--- config.mk ---
export PLATFORM = asap7
export DESIGN_NAME = shiftmix_stage_flat
export DESIGN_NICKNAME = d
export VERILOG_FILES = /design/src/rtl/shiftmix_stage_if.sv /design/src/rtl/shiftmix_stage.sv /design/src/flat_wrapper.sv
export SDC_FILE = /design/constraint.sdc
export NUM_CORES = 1
export LEC_CHECK = 0
export BUFFER_PORTS_ARGS = -buffer_cell BUFx2_ASAP7_75t_R
export CAP_MARGIN = 20
export CORE_MARGIN = 1
export CORE_UTILIZATION = 50
export CORNER = WC
export CTS_CLUSTER_DIAMETER = 5
export DETAILED_ROUTE_END_ITERATION = 16
export GPL_ROUTABILITY_DRIVEN = 0
export GPL_TIMING_DRIVEN = 0
export PLACE_DENSITY = 0.73
export SYNTH_ARGS = -nofsm -noshare
export SYNTH_HDL_FRONTEND = slang
export SYNTH_SLANG_ARGS = --single-unit
export TNS_END_PERCENT = 100
--- constraint.sdc ---
# times in ps, capacitances in fF
create_clock -name clk -period 1080 [get_ports clk]
set_input_delay 324 -clock clk [delete_from_list [all_inputs] [get_ports clk]]
set_output_delay 324 -clock clk [all_outputs]
set_load 1 [all_outputs]
--- src/rtl/shiftmix_stage_if.sv ---
`default_nettype none
// ============================================================================
// Module   : shiftmix_stage_if
// Brief    : Upstream/downstream handshake and data bundle for shiftmix_stage.
// Revision : 1.0 - initial release
// ============================================================================
interface shiftmix_stage_if;
    logic         in_valid;
    logic         in_ready;
    logic [127:0] state_in;
    logic [127:0] round_key;
    logic         final_round;
    logic         out_valid;
    logic         out_ready;
    logic [127:0] state_out;

    modport slave (
        input  in_valid, state_in, round_key, final_round, out_ready,
        output in_ready, out_valid, state_out
    );

    modport master (
        output in_valid, state_in, round_key, final_round, out_ready,
        input  in_ready, out_valid, state_out
    );
endinterface
`default_nettype wire

--- src/rtl/shiftmix_stage.sv ---
`default_nettype none
// ============================================================================
// Module   : shiftmix_stage
// Brief    : AES round tail: ShiftRows -> MixColumns (bypassed on the final
//            round) -> AddRoundKey, as a two-stage valid/ready pipeline.
// Revision : 1.0 - initial release
// ============================================================================
module shiftmix_stage (
    input  wire logic        clk,
    input  wire logic        rst_n,
    shiftmix_stage_if.slave  bus
);

    localparam logic [7:0] C_POLY_LOW = 8'h1b;

    function automatic logic [7:0] xtime(input logic [7:0] b);
        return {b[6:0], 1'b0} ^ (b[7] ? C_POLY_LOW : 8'h00);
    endfunction

    // Column bytes are row 0 in the MSB through row 3 in the LSB.
    function automatic logic [31:0] mix_column(input logic [31:0] col);
        logic [7:0] a0, a1, a2, a3;
        logic [7:0] b0, b1, b2, b3;
        a0 = col[31:24];
        a1 = col[23:16];
        a2 = col[15:8];
        a3 = col[7:0];
        b0 = xtime(a0) ^ xtime(a1) ^ a1 ^ a2 ^ a3;
        b1 = a0 ^ xtime(a1) ^ xtime(a2) ^ a2 ^ a3;
        b2 = a0 ^ a1 ^ xtime(a2) ^ xtime(a3) ^ a3;
        b3 = xtime(a0) ^ a0 ^ a1 ^ a2 ^ xtime(a3);
        return {b0, b1, b2, b3};
    endfunction

    function automatic logic [127:0] shift_rows(input logic [127:0] s);
        logic [127:0] o;
        o = '0;
        for (int c = 0; c < 4; c++) begin
            for (int r = 0; r < 4; r++) begin
                o[127 - 8*(4*c + r) -: 8] = s[127 - 8*(4*((c + r) % 4) + r) -: 8];
            end
        end
        return o;
    endfunction

    logic [127:0] w_shifted;
    logic [127:0] w_mixed;
    logic [127:0] w_s1_next;
    logic         w_s2_load;
    logic         w_s1_load;

    logic         r_s1_valid;
    logic [127:0] r_s1_data;
    logic [127:0] r_s1_key;
    logic         r_s2_valid;
    logic [127:0] r_s2_data;

    assign w_shifted = shift_rows(bus.state_in);

    genvar gi;
    generate
        for (gi = 0; gi < 4; gi++) begin : g_mix
            assign w_mixed[127 - 32*gi -: 32] = mix_column(w_shifted[127 - 32*gi -: 32]);
        end
    endgenerate

    assign w_s1_next = bus.final_round ? w_shifted : w_mixed;

    // S1 can only advance when S2 has room, which makes w_s1_load identical to in_ready.
    assign w_s2_load    = !r_s2_valid || bus.out_ready;
    assign w_s1_load    = !r_s1_valid || w_s2_load;
    assign bus.in_ready = !r_s1_valid || !r_s2_valid || bus.out_ready;

    always_ff @(posedge clk or negedge rst_n) begin
        if (!rst_n) begin
            r_s1_valid <= 1'b0;
            r_s1_data  <= '0;
            r_s1_key   <= '0;
            r_s2_valid <= 1'b0;
            r_s2_data  <= '0;
        end else begin
            if (w_s1_load) begin
                r_s1_valid <= bus.in_valid;
                if (bus.in_valid) begin
                    r_s1_data <= w_s1_next;
                    r_s1_key  <= bus.round_key;
                end
            end
            if (w_s2_load) begin
                r_s2_valid <= r_s1_valid;
                if (r_s1_valid) begin
                    r_s2_data <= r_s1_data ^ r_s1_key;
                end
            end
        end
    end

    assign bus.out_valid = r_s2_valid;
    assign bus.state_out = r_s2_data;

endmodule
`default_nettype wire

--- src/flat_wrapper.sv ---
// flat-port wrapper written by rule: the top's interface ports become plain ports
module shiftmix_stage_flat 
  (clk, rst_n, bus_in_valid, bus_state_in, bus_round_key, bus_final_round, bus_out_ready, bus_in_ready, bus_out_valid, bus_state_out);
  shiftmix_stage_if bus_i ();
  input  wire logic clk;
  input  wire logic rst_n;
  input wire logic [$bits(bus_i.in_valid)-1:0] bus_in_valid;
  input wire logic [$bits(bus_i.state_in)-1:0] bus_state_in;
  input wire logic [$bits(bus_i.round_key)-1:0] bus_round_key;
  input wire logic [$bits(bus_i.final_round)-1:0] bus_final_round;
  input wire logic [$bits(bus_i.out_ready)-1:0] bus_out_ready;
  output wire logic [$bits(bus_i.in_ready)-1:0] bus_in_ready;
  output wire logic [$bits(bus_i.out_valid)-1:0] bus_out_valid;
  output wire logic [$bits(bus_i.state_out)-1:0] bus_state_out;
  assign bus_i.in_valid = bus_in_valid;
  assign bus_i.state_in = bus_state_in;
  assign bus_i.round_key = bus_round_key;
  assign bus_i.final_round = bus_final_round;
  assign bus_i.out_ready = bus_out_ready;
  assign bus_in_ready = bus_i.in_ready;
  assign bus_out_valid = bus_i.out_valid;
  assign bus_state_out = bus_i.state_out;
  shiftmix_stage u_core (.clk(clk), .rst_n(rst_n), .bus(bus_i));
endmodule
==> out/qor.yml, run 1 <==
status: "complete, no violations"
layout_commonest_cell: "BUFx2"
grt_pass1_vias: 21700
peakVddDrop_uv: 2430
die_y_um: 28.2
power_w: 0.00151
grt_max_degree: 71
m3_length_um: 3930
die_w_um: 28.2
cts.htree.levels: 3
final_util_pct: 63.0
finish.instance_area_um2: 428
drive_gt1_share_pct: 42.4
cp_max_fo: 4
totalWireLength_um: 8210
max_slew_margin_pct: 56.4
cp.required_ps: 756
drt_iter0_markers: 436
cts_sinks: 386
dp_hpwl_um: 6420
wire_per_inst_um: 2.44
grt_setup_unrepaired: "false"
drc: 0
hold_viol_final: 0
power.density_nw_per_um2: 3520
coreArea_um2: 679
synth-async-reset-ratio_pct: 100
cts_buffers: 67
r2r_slack_ps: 621
hp-class: "register to register"
vias: 23100
endpoint_kind: "output pin"
final_antenna_net_count: 0
grt_pass1_wl_um: 12300
postSynthCellCount: 2226
port_buffers: 390
crit_type: "primary input to output pin"
start_kind: "primary input"
grt_usage_pct: 12.3
synth_seq_cells: 386
ys_types: 22
clk_pin_slew_worst_paths_ps: 17
rows: 96
ys.warnings.count: 1
final_max_slew_viol_count: 0
synth_area_per_cell_um2: 0.155
setup_viol: 0
m4WireLength_um: 887
final_nets: 3337
min_period_ps: 798
cts_root_buf: "BUFx8"
setup_tns_ps: 0
placedInstanceArea_um2: 399
cts_tree: "done"
ys_seq_area_share_pct: 42.5
antenna_cells: 0
dieArea_um2: 798
final_cell_mix: "BUFx2, XNOR2x2, DFFASRHQNx1, TIEHIx1, INVx1"
grt_overflow: 0
synth-main-ff-cell: "DFFASRHQNx1"
period_share_pct: 73.9
synth_area_um2: 344
holdWs_ps: 95.5
cts_hold_buffers: 0
m2_length_um: 2940
leakagePower_nw: 4100
clock-skew-final_ps: 13.3
worst_slew_pin_slew_ps: 139
fmaxAchievable_mhz: 1250
clk_path_buf_depth: 3
area_growth_syn_to_layout_pct: 24.2
arrival_ps: 474
cts_resized: 0
firstDrtPassIters: 4
postCtsSetupRepairBufs: 0
viasPerCell: 6.85
clock_latency_ps: 138
ios: 391
cap_violations: 0
start_util_pct: 50.7
==> cells in the mapped netlist (all sizes together) (114+ instances only) <==
cell         n  share of area [%]
XNOR2      412                 19
BUF        114                3.4
NAND2      130                3.3
XOR2       151                7.0
DFFASRHQN  386                 42
AOI21      128                4.3
OA21       128                3.8
AO21       257                6.5
AND3       128                3.3
INV        259                3.3
NOR2       129                3.3
==> metal layers <==
layer	vias to the layer above	GRT usage, %	part of all wire [%]
M3	1585	24.2	48
M6	0	0	0
M1	8312	-	-
M7	-	0	0
M4	357	3.47	11
M2	12800	28.4	36
M5	0	4.38	5.5
==> per-stage QoR <==
| stage | instances | worst slack, ps |
|---|---|---|
| after floorplan | 2611 | 356 |
| after global placement | 3242 | -511 |
| after detailed placement | 3248 | 282 |
| after CTS | 3368 | 281 |
| after global routing | 3368 | 279 |
| final | 3368 | 282 |
==> final timing paths <==
kind,to,cells past startpoint,startpoint
setup / recovery,bus_in_ready,4,bus_out_ready
hold / removal,u_core.bus.out_valid$_DFFE_PN0P_,1,u_core.r_s1_valid$_DFFE_PN0P_
setup reg to reg,u_core.r_s1_key[113]$_DFFE_PN0P_,5,u_core.bus.out_valid$_DFFE_PN0P_
hold reg to reg,u_core.bus.out_valid$_DFFE_PN0P_,1,u_core.r_s1_valid$_DFFE_PN0P_
max in group asynchronous,u_core.r_s1_key[45]$_DFFE_PN0P_,4,rst_n
min in group asynchronous,u_core.r_s1_key[116]$_DFFE_PN0P_,1,rst_n
==> cell families (layout without fill, tap and decap cells) <==
kind of cell	after synthesis	count (layout)	synth area share (%)
AND/OR/NAND/NOR	388	388	9.89
XOR/XNOR	563	563	26.2
other	1	386	0.0127
flip-flops	386	386	42.5
buffers and inverters	373	889	6.66
AO/OA/AOI/OAI	515	515	14.8
==> worst max-delay path, stage by stage <==
cell,delay [ps]
BUFx2,32
OR3x1,51
BUFx6f,31
BUFx2,34
==> report_power, final <==
| part | total (W) | switching [W] | internal [W] |
|---|---|---|---|
| clock | 0.000562 | 0.000191 | 0.000370 |
| sequential | 0.000476 | 0.0000634 | 0.000411 |
| combinational | 0.000468 | 0.000188 | 0.000277 |
| total | 0.00151 | 0.000442 | 0.00106 |
==> registers in the layout, summed over array words and instances (netlist names) <==
signal / flops
u_core.bus.out_valid: 1
u_core.bus.state_out: 128
u_core.r_s1_data: 128
u_core.r_s1_key: 128
u_core.r_s1_valid: 1
==> final cells by class <==
type                       instances  area [µm²]
multi-input combinational       1466         175
tie                              386        16.9
tap                              241        7.03
buffer                           114        11.6
clock inverter                    36        5.12
fill                            3348         251
inverter                         259        11.3
timing repair buffer             396        31.2
sequential                       386         146
clock buffer                      84        23.3
Power figures use the tool's default switching activity.
==> run 2, diff against run 1 <==
- PLACE_DENSITY: 0.73 -> 0.75
- clock period: 1080 -> 700 ps (I/O delays scaled with it)
==> run 2 against run 1 <==
Net effect: worst hold slack got worse by 26 ps; clock skew grew 3.4 ps; core utilization down 0.40 points; combinational power up 54%; sequential cell count is the same; register-to-register slack lost 370 ps; largest power group unchanged.
==> out/qor.yml, run 2 (same netlist as run 1, synthesis figures left out) <==
drive_gt1_share_pct: 42.2  # was 42.4%
vias: 23200  # was 23100
leakagePower_nw: 4050  # was 4100 nW
port_buffers: 390  # unchanged
final_nets: 3330  # was 3337
final_max_slew_viol_count: 0  # unchanged
peakVddDrop_uv: 3790  # was 2430 µV
fill_cells: 3326  # was 3348
start_kind: "register"  # was primary input
worst_slack_ps: 99.7  # was 282 ps
clk_path_buf_depth: 3  # unchanged
power.density_nw_per_um2: 5340  # was 3520 nW/µm²
max_slew_margin_pct: 55.1  # was 56.4%
dieArea_um2: 798  # unchanged
cp_max_fo: 4  # unchanged
coreArea_um2: 679  # unchanged
grt_overflow: 0  # unchanged
clk_pin_slew_worst_paths_ps: 17  # about the same
cts_tree: "done"  # unchanged
fmaxAchievable_mhz: 1670
cts_hold_buffers: 0  # unchanged
hold_viol_final: 0  # unchanged
endpoint_kind: "output pin"  # unchanged
power_w: 0.00227  # was 0.00151 W
viasPerCell: 6.89  # was 6.85
grt_max_degree: 75  # was 71
layout_commonest_cell: "BUFx2"  # unchanged
period_share_pct: 85.8
rows: 96  # unchanged
dp_hpwl_um: 6420  # about the same
hp-class: "primary input to async pin"  # was register to register
worst_slew_pin_slew_ps: 144  # was 139 ps
final_antenna_net_count: 0  # unchanged
totalWireLength_um: 8200  # was 8210 µm
seq_area_um2: 146  # unchanged
die_y_um: 28.2  # unchanged
grt_pass1_vias: 21700  # about the same
clock_latency_ps: 151  # was 138 ps
crit_type: "register to output pin"  # was primary input to output pin
cap_violations: 0  # unchanged
multi_input_area_um2: 175  # unchanged
arrival_ps: 390  # was 474 ps
firstDrtPassIters: 4  # unchanged
cts_buffers: 61  # was 67
status: "complete, no violations"  # unchanged
grt_pass1_wl_um: 12200  # was 12300 µm
antenna_cells: 0  # unchanged
min_period_ps: 600
cts_resized: 0  # unchanged
drc: 0  # unchanged
grt_usage_pct: 12.1  # was 12.3%
cts_root_buf: "BUFx8"  # unchanged
place_ws_ps: 126  # was 282 ps
grt_setup_unrepaired: "false"  # unchanged
setup_viol: 0  # unchanged
cts_sinks: 386  # unchanged
die_w_um: 28.2  # unchanged
ios: 391  # unchanged
final_cell_mix: "BUFx2, XNOR2x2, DFFASRHQNx1, TIEHIx1, INVx1"  # unchanged
final_util_pct: 62.6  # was 63.0%
wire_per_inst_um: 2.44  # about the same
cts.htree.levels: 2  # was 3
cp.required_ps: 490  # was 756 ps
clock-skew-final_ps: 16.7  # was 13.3 ps
drt_iter0_markers: 494  # was 436
area_growth_syn_to_layout_pct: 23.4  # was 24.2%
postCtsSetupRepairBufs: 0  # unchanged
setup_tns_ps: 0  # unchanged
start_util_pct: 50.7  # unchanged
[run 2: changes by cell type in the layout (fill, tap and decap cells not counted), sizes merged]
cell | previous run | this run
INV | 289 | 288
BUF | 594 | 589
CKINVDC | 6 | 4
[run 2: layout make-up]
| class | instances | area share, % |
|---|---|---|
| multi-input combinational | 1466 | 41.2 |
| sequential | 386 | 34.4 |
| timing repair buffer | 395 | 7.23 |
| clock buffer | 80 | 5.14 |
| tie | 386 | 3.97 |
| buffer | 114 | 2.73 |
| inverter | 259 | 2.67 |
| tap | 241 | 1.65 |
| clock inverter | 33 | 0.988 |
[run 2: metal layers]
metal  share of wire [%]  wire length [µm]  GRT usage (%)
M2                    35              2850           27.8
M3                    48              3960           24.3
M4                    12               956           3.54
M5                   5.2               427           3.96
M6                     0                 0              0
M7                 0.085                 7              0
[run 2: power breakdown]
part / switching [W] / internal [W] / leakage (nW)
sequential: 0.0000965 / 0.000634 / 991
clock: 0.000278 / 0.000539 / 529
combinational: 0.000292 / 0.000428 / 2530
total: 0.000666 / 0.00160 / 4050
[run 2: critical path, stage by stage (launching register included)]
cell and delay, ps:
DFFASRHQNx1 115, OR3x1 61, BUFx6f 32, BUFx2 33
[run 2: metrics by stage]
stage | hold WS [ps] | cells | instance area, µm²
6_report | 69.0 | 3360 | 425
5_1_grt | 64.0 | 3360 | 425
2_1_floorplan | 89.3 | 2611 | 361
3_5_place_dp | 98.8 | 3247 | 399
3_3_place_gp | 92.8 | 3242 | 397
4_1_cts | 66.9 | 3360 | 425
[run 2: final timing paths]
| kind | startpoint | end | slack [ps] | cells past startpoint |
|---|---|---|---|---|
| worst max register to register | u_core.bus.out_valid$_DFFE_PN0P_ | u_core.r_s1_key[114]$_DFFE_PN0P_ | 246 | 5 |
| worst min-delay path | rst_n | u_core.r_s1_key[114]$_DFFE_PN0P_ | 69 | 1 |
| max in group asynchronous | rst_n | u_core.r_s1_data[49]$_DFFE_PN0P_ | 359 | 3 |
| worst min register to register | u_core.r_s1_valid$_DFFE_PN0P_ | u_core.bus.out_valid$_DFFE_PN0P_ | 97 | 1 |
| worst max-delay path | u_core.bus.out_valid$_DFFE_PN0P_ | bus_in_ready | 100 | 3 |
| min in group clk | bus_out_ready | u_core.bus.out_valid$_DFFE_PN0P_ | 86 | 2 |
==> run 3, diff against run 2 <==
- CORE_UTILIZATION: 50 -> 29
- PLACE_DENSITY: 0.75 -> not set
==> run 3 against run 2 <==
Net effect: non-clock buffer count rose by 2; global-route usage fell by 3.7 points; core utilization fell by 26 points; clock skew rose by 0.26 ps; worst setup slack improved by 7.6 ps; via count fell by 1.1%; largest power group unchanged; combinational power barely moved; sequential cell count did not move.
==> out/qor.yml, run 3 (same netlist as run 1, synthesis figures left out) <==
power.density_nw_per_um2: 5710  # was 5340 nW/µm²
m4WireLength_um: 868  # was 956 µm
crit_type: "register to output pin"  # unchanged
m2_length_um: 3600  # was 2850 µm
firstDrtPassIters: 4  # unchanged
layout_commonest_cell: "BUFx2"  # unchanged
start_kind: "register"  # unchanged
clock_latency_ps: 148  # was 151 ps
cts_buffers: 82  # was 61
dieArea_um2: 1330  # was 798 µm²
cts_hold_buffers: 0  # unchanged
min_period_ps: 593  # was 600 ps
leakagePower_nw: 4240  # was 4050 nW
die_w_um: 36.5  # was 28.2 µm
final_nets: 3353  # was 3330
place_ws_ps: 97.7  # was 126 ps
drt_iter0_markers: 398  # was 494
final_antenna_net_count: 0  # unchanged
status: "complete, no violations"  # unchanged
arrival_ps: 383  # was 390 ps
clock-skew-final_ps: 16.9  # was 16.7 ps
cp_max_fo: 4  # unchanged
holdWs_ps: 69.6  # was 69.0 ps
grt_overflow: 0  # unchanged
grt_setup_unrepaired: "false"  # unchanged
grt_pass1_vias: 21600  # was 21700
viasPerCell: 6.59  # was 6.89
endpoint_kind: "output pin"  # unchanged
clk_pin_slew_worst_paths_ps: 15  # was 17 ps
period_share_pct: 84.7  # was 85.8%
drive_gt1_share_pct: 42.9  # was 42.2%
wire_per_inst_um: 2.68  # was 2.44 µm
cp.required_ps: 490  # about the same
cts_tree: "done"  # unchanged
vias: 22900  # was 23200
grt_pass1_wl_um: 13500  # was 12200 µm
final_cell_mix: "BUFx2, XNOR2x2, DFFASRHQNx1, TIEHIx1, INVx1"  # unchanged
hold_viol_final: 0  # unchanged
ios: 391  # unchanged
setup_viol: 0  # unchanged
hp-class: "primary input to async pin"  # unchanged
worst_slew_pin_slew_ps: 175  # was 144 ps
port_buffers: 390  # unchanged
peakVddDrop_uv: 2060  # was 3790 µV
dp_hpwl_um: 7340  # was 6420 µm
area_growth_syn_to_layout_pct: 26.6  # was 23.4%
worst_slack_ps: 107  # was 99.7 ps
clk_path_buf_depth: 3  # unchanged
grt_max_degree: 66  # was 75
grt_usage_pct: 8.41  # was 12.1%
start_util_pct: 29.2  # was 50.7%
cts_root_buf: "BUFx8"  # unchanged
rows: 127  # was 96
cts_resized: 0  # unchanged
totalWireLength_um: 9310  # was 8200 µm
coreArea_um2: 1180  # was 679 µm²
drc: 0  # unchanged
ff2ff_path_depth: 5  # unchanged
cts.htree.levels: 3  # was 2
postCtsSetupRepairBufs: 0  # unchanged
antenna_cells: 0  # unchanged
cap_violations: 0  # unchanged
cts_sinks: 386  # unchanged
max_slew_margin_pct: 45.3  # was 55.1%
m3_length_um: 4290  # was 3960 µm
final_max_slew_viol_count: 0  # unchanged
die_y_um: 36.5  # was 28.2 µm
fmaxAchievable_mhz: 1690  # was 1670 MHz
[run 3: area by class of cell]
cell class / count / area, µm²
fillers: 5604 / 743
clock buffers: 111 / 29.4
repair buffers: 397 / 31.5
clock inverters: 38 / 4.75
multi-input cells: 1466 / 175
flip-flops and latches: 386 / 146
well taps: 318 / 9.27
plain buffers: 114 / 11.6
inverters: 259 / 11.3
tie cells: 386 / 16.9
[run 3: worst paths after layout]
kind / from / endpoint / slack, ps
min: rst_n / u_core.bus.state_out[72]$_DFFE_PN0P_ / 70
max in group asynchronous: rst_n / u_core.r_s1_data[14]$_DFFE_PN0P_ / 270
min reg2reg: u_core.r_s1_valid$_DFFE_PN0P_ / u_core.bus.out_valid$_DFFE_PN0P_ / 98
max: u_core.bus.out_valid$_DFFE_PN0P_ / bus_in_ready / 107
min in group clk: bus_out_ready / u_core.bus.out_valid$_DFFE_PN0P_ / 86
max reg2reg: u_core.r_s1_valid$_DFFE_PN0P_ / u_core.r_s1_key[107]$_DFFE_PN0P_ / 223
[run 3: through the flow]
stage / instance area, µm² / cells / TNS [ps] / total power, W / utilization [%]
2_1_floorplan: 361 / 2611 / 0 / 0.00128 / -
3_3_place_gp: 399 / 3319 / -308489 / 0.00147 / 33.8
3_5_place_dp: 402 / 3326 / 0 / 0.00147 / 34.1
4_1_cts: 436 / 3475 / 0 / 0.00251 / 37.0
5_1_grt: 436 / 3475 / 0 / 0.00258 / 37.0
6_report: 436 / 3475 / 0 / 0.00249 / 37.0
[run 3: routing by layer]
metal  track usage (%)  up-vias  part of all wire [%]
M1                   -     8358                     -
M2                19.2    13000                    39
M3                16.1     1212                    46
M4                2.99      350                   9.3
M5                3.07        4                   5.8
M6                   0        2                     0
M7                   0        -                     0
[run 3: critical path, stage by stage (launching register included)]
cell         delay (ps)
DFFASRHQNx1         114
OR3x1                59
BUFx6f               31
BUFx2                30
[run 3: report_power, final]
part	switching (W)	internal [W]	total [W]	leakage, nW
registers	0.000101	0.000635	0.000737	991
logic	0.000289	0.000429	0.000720	2550
clock network	0.000322	0.000712	0.00103	699
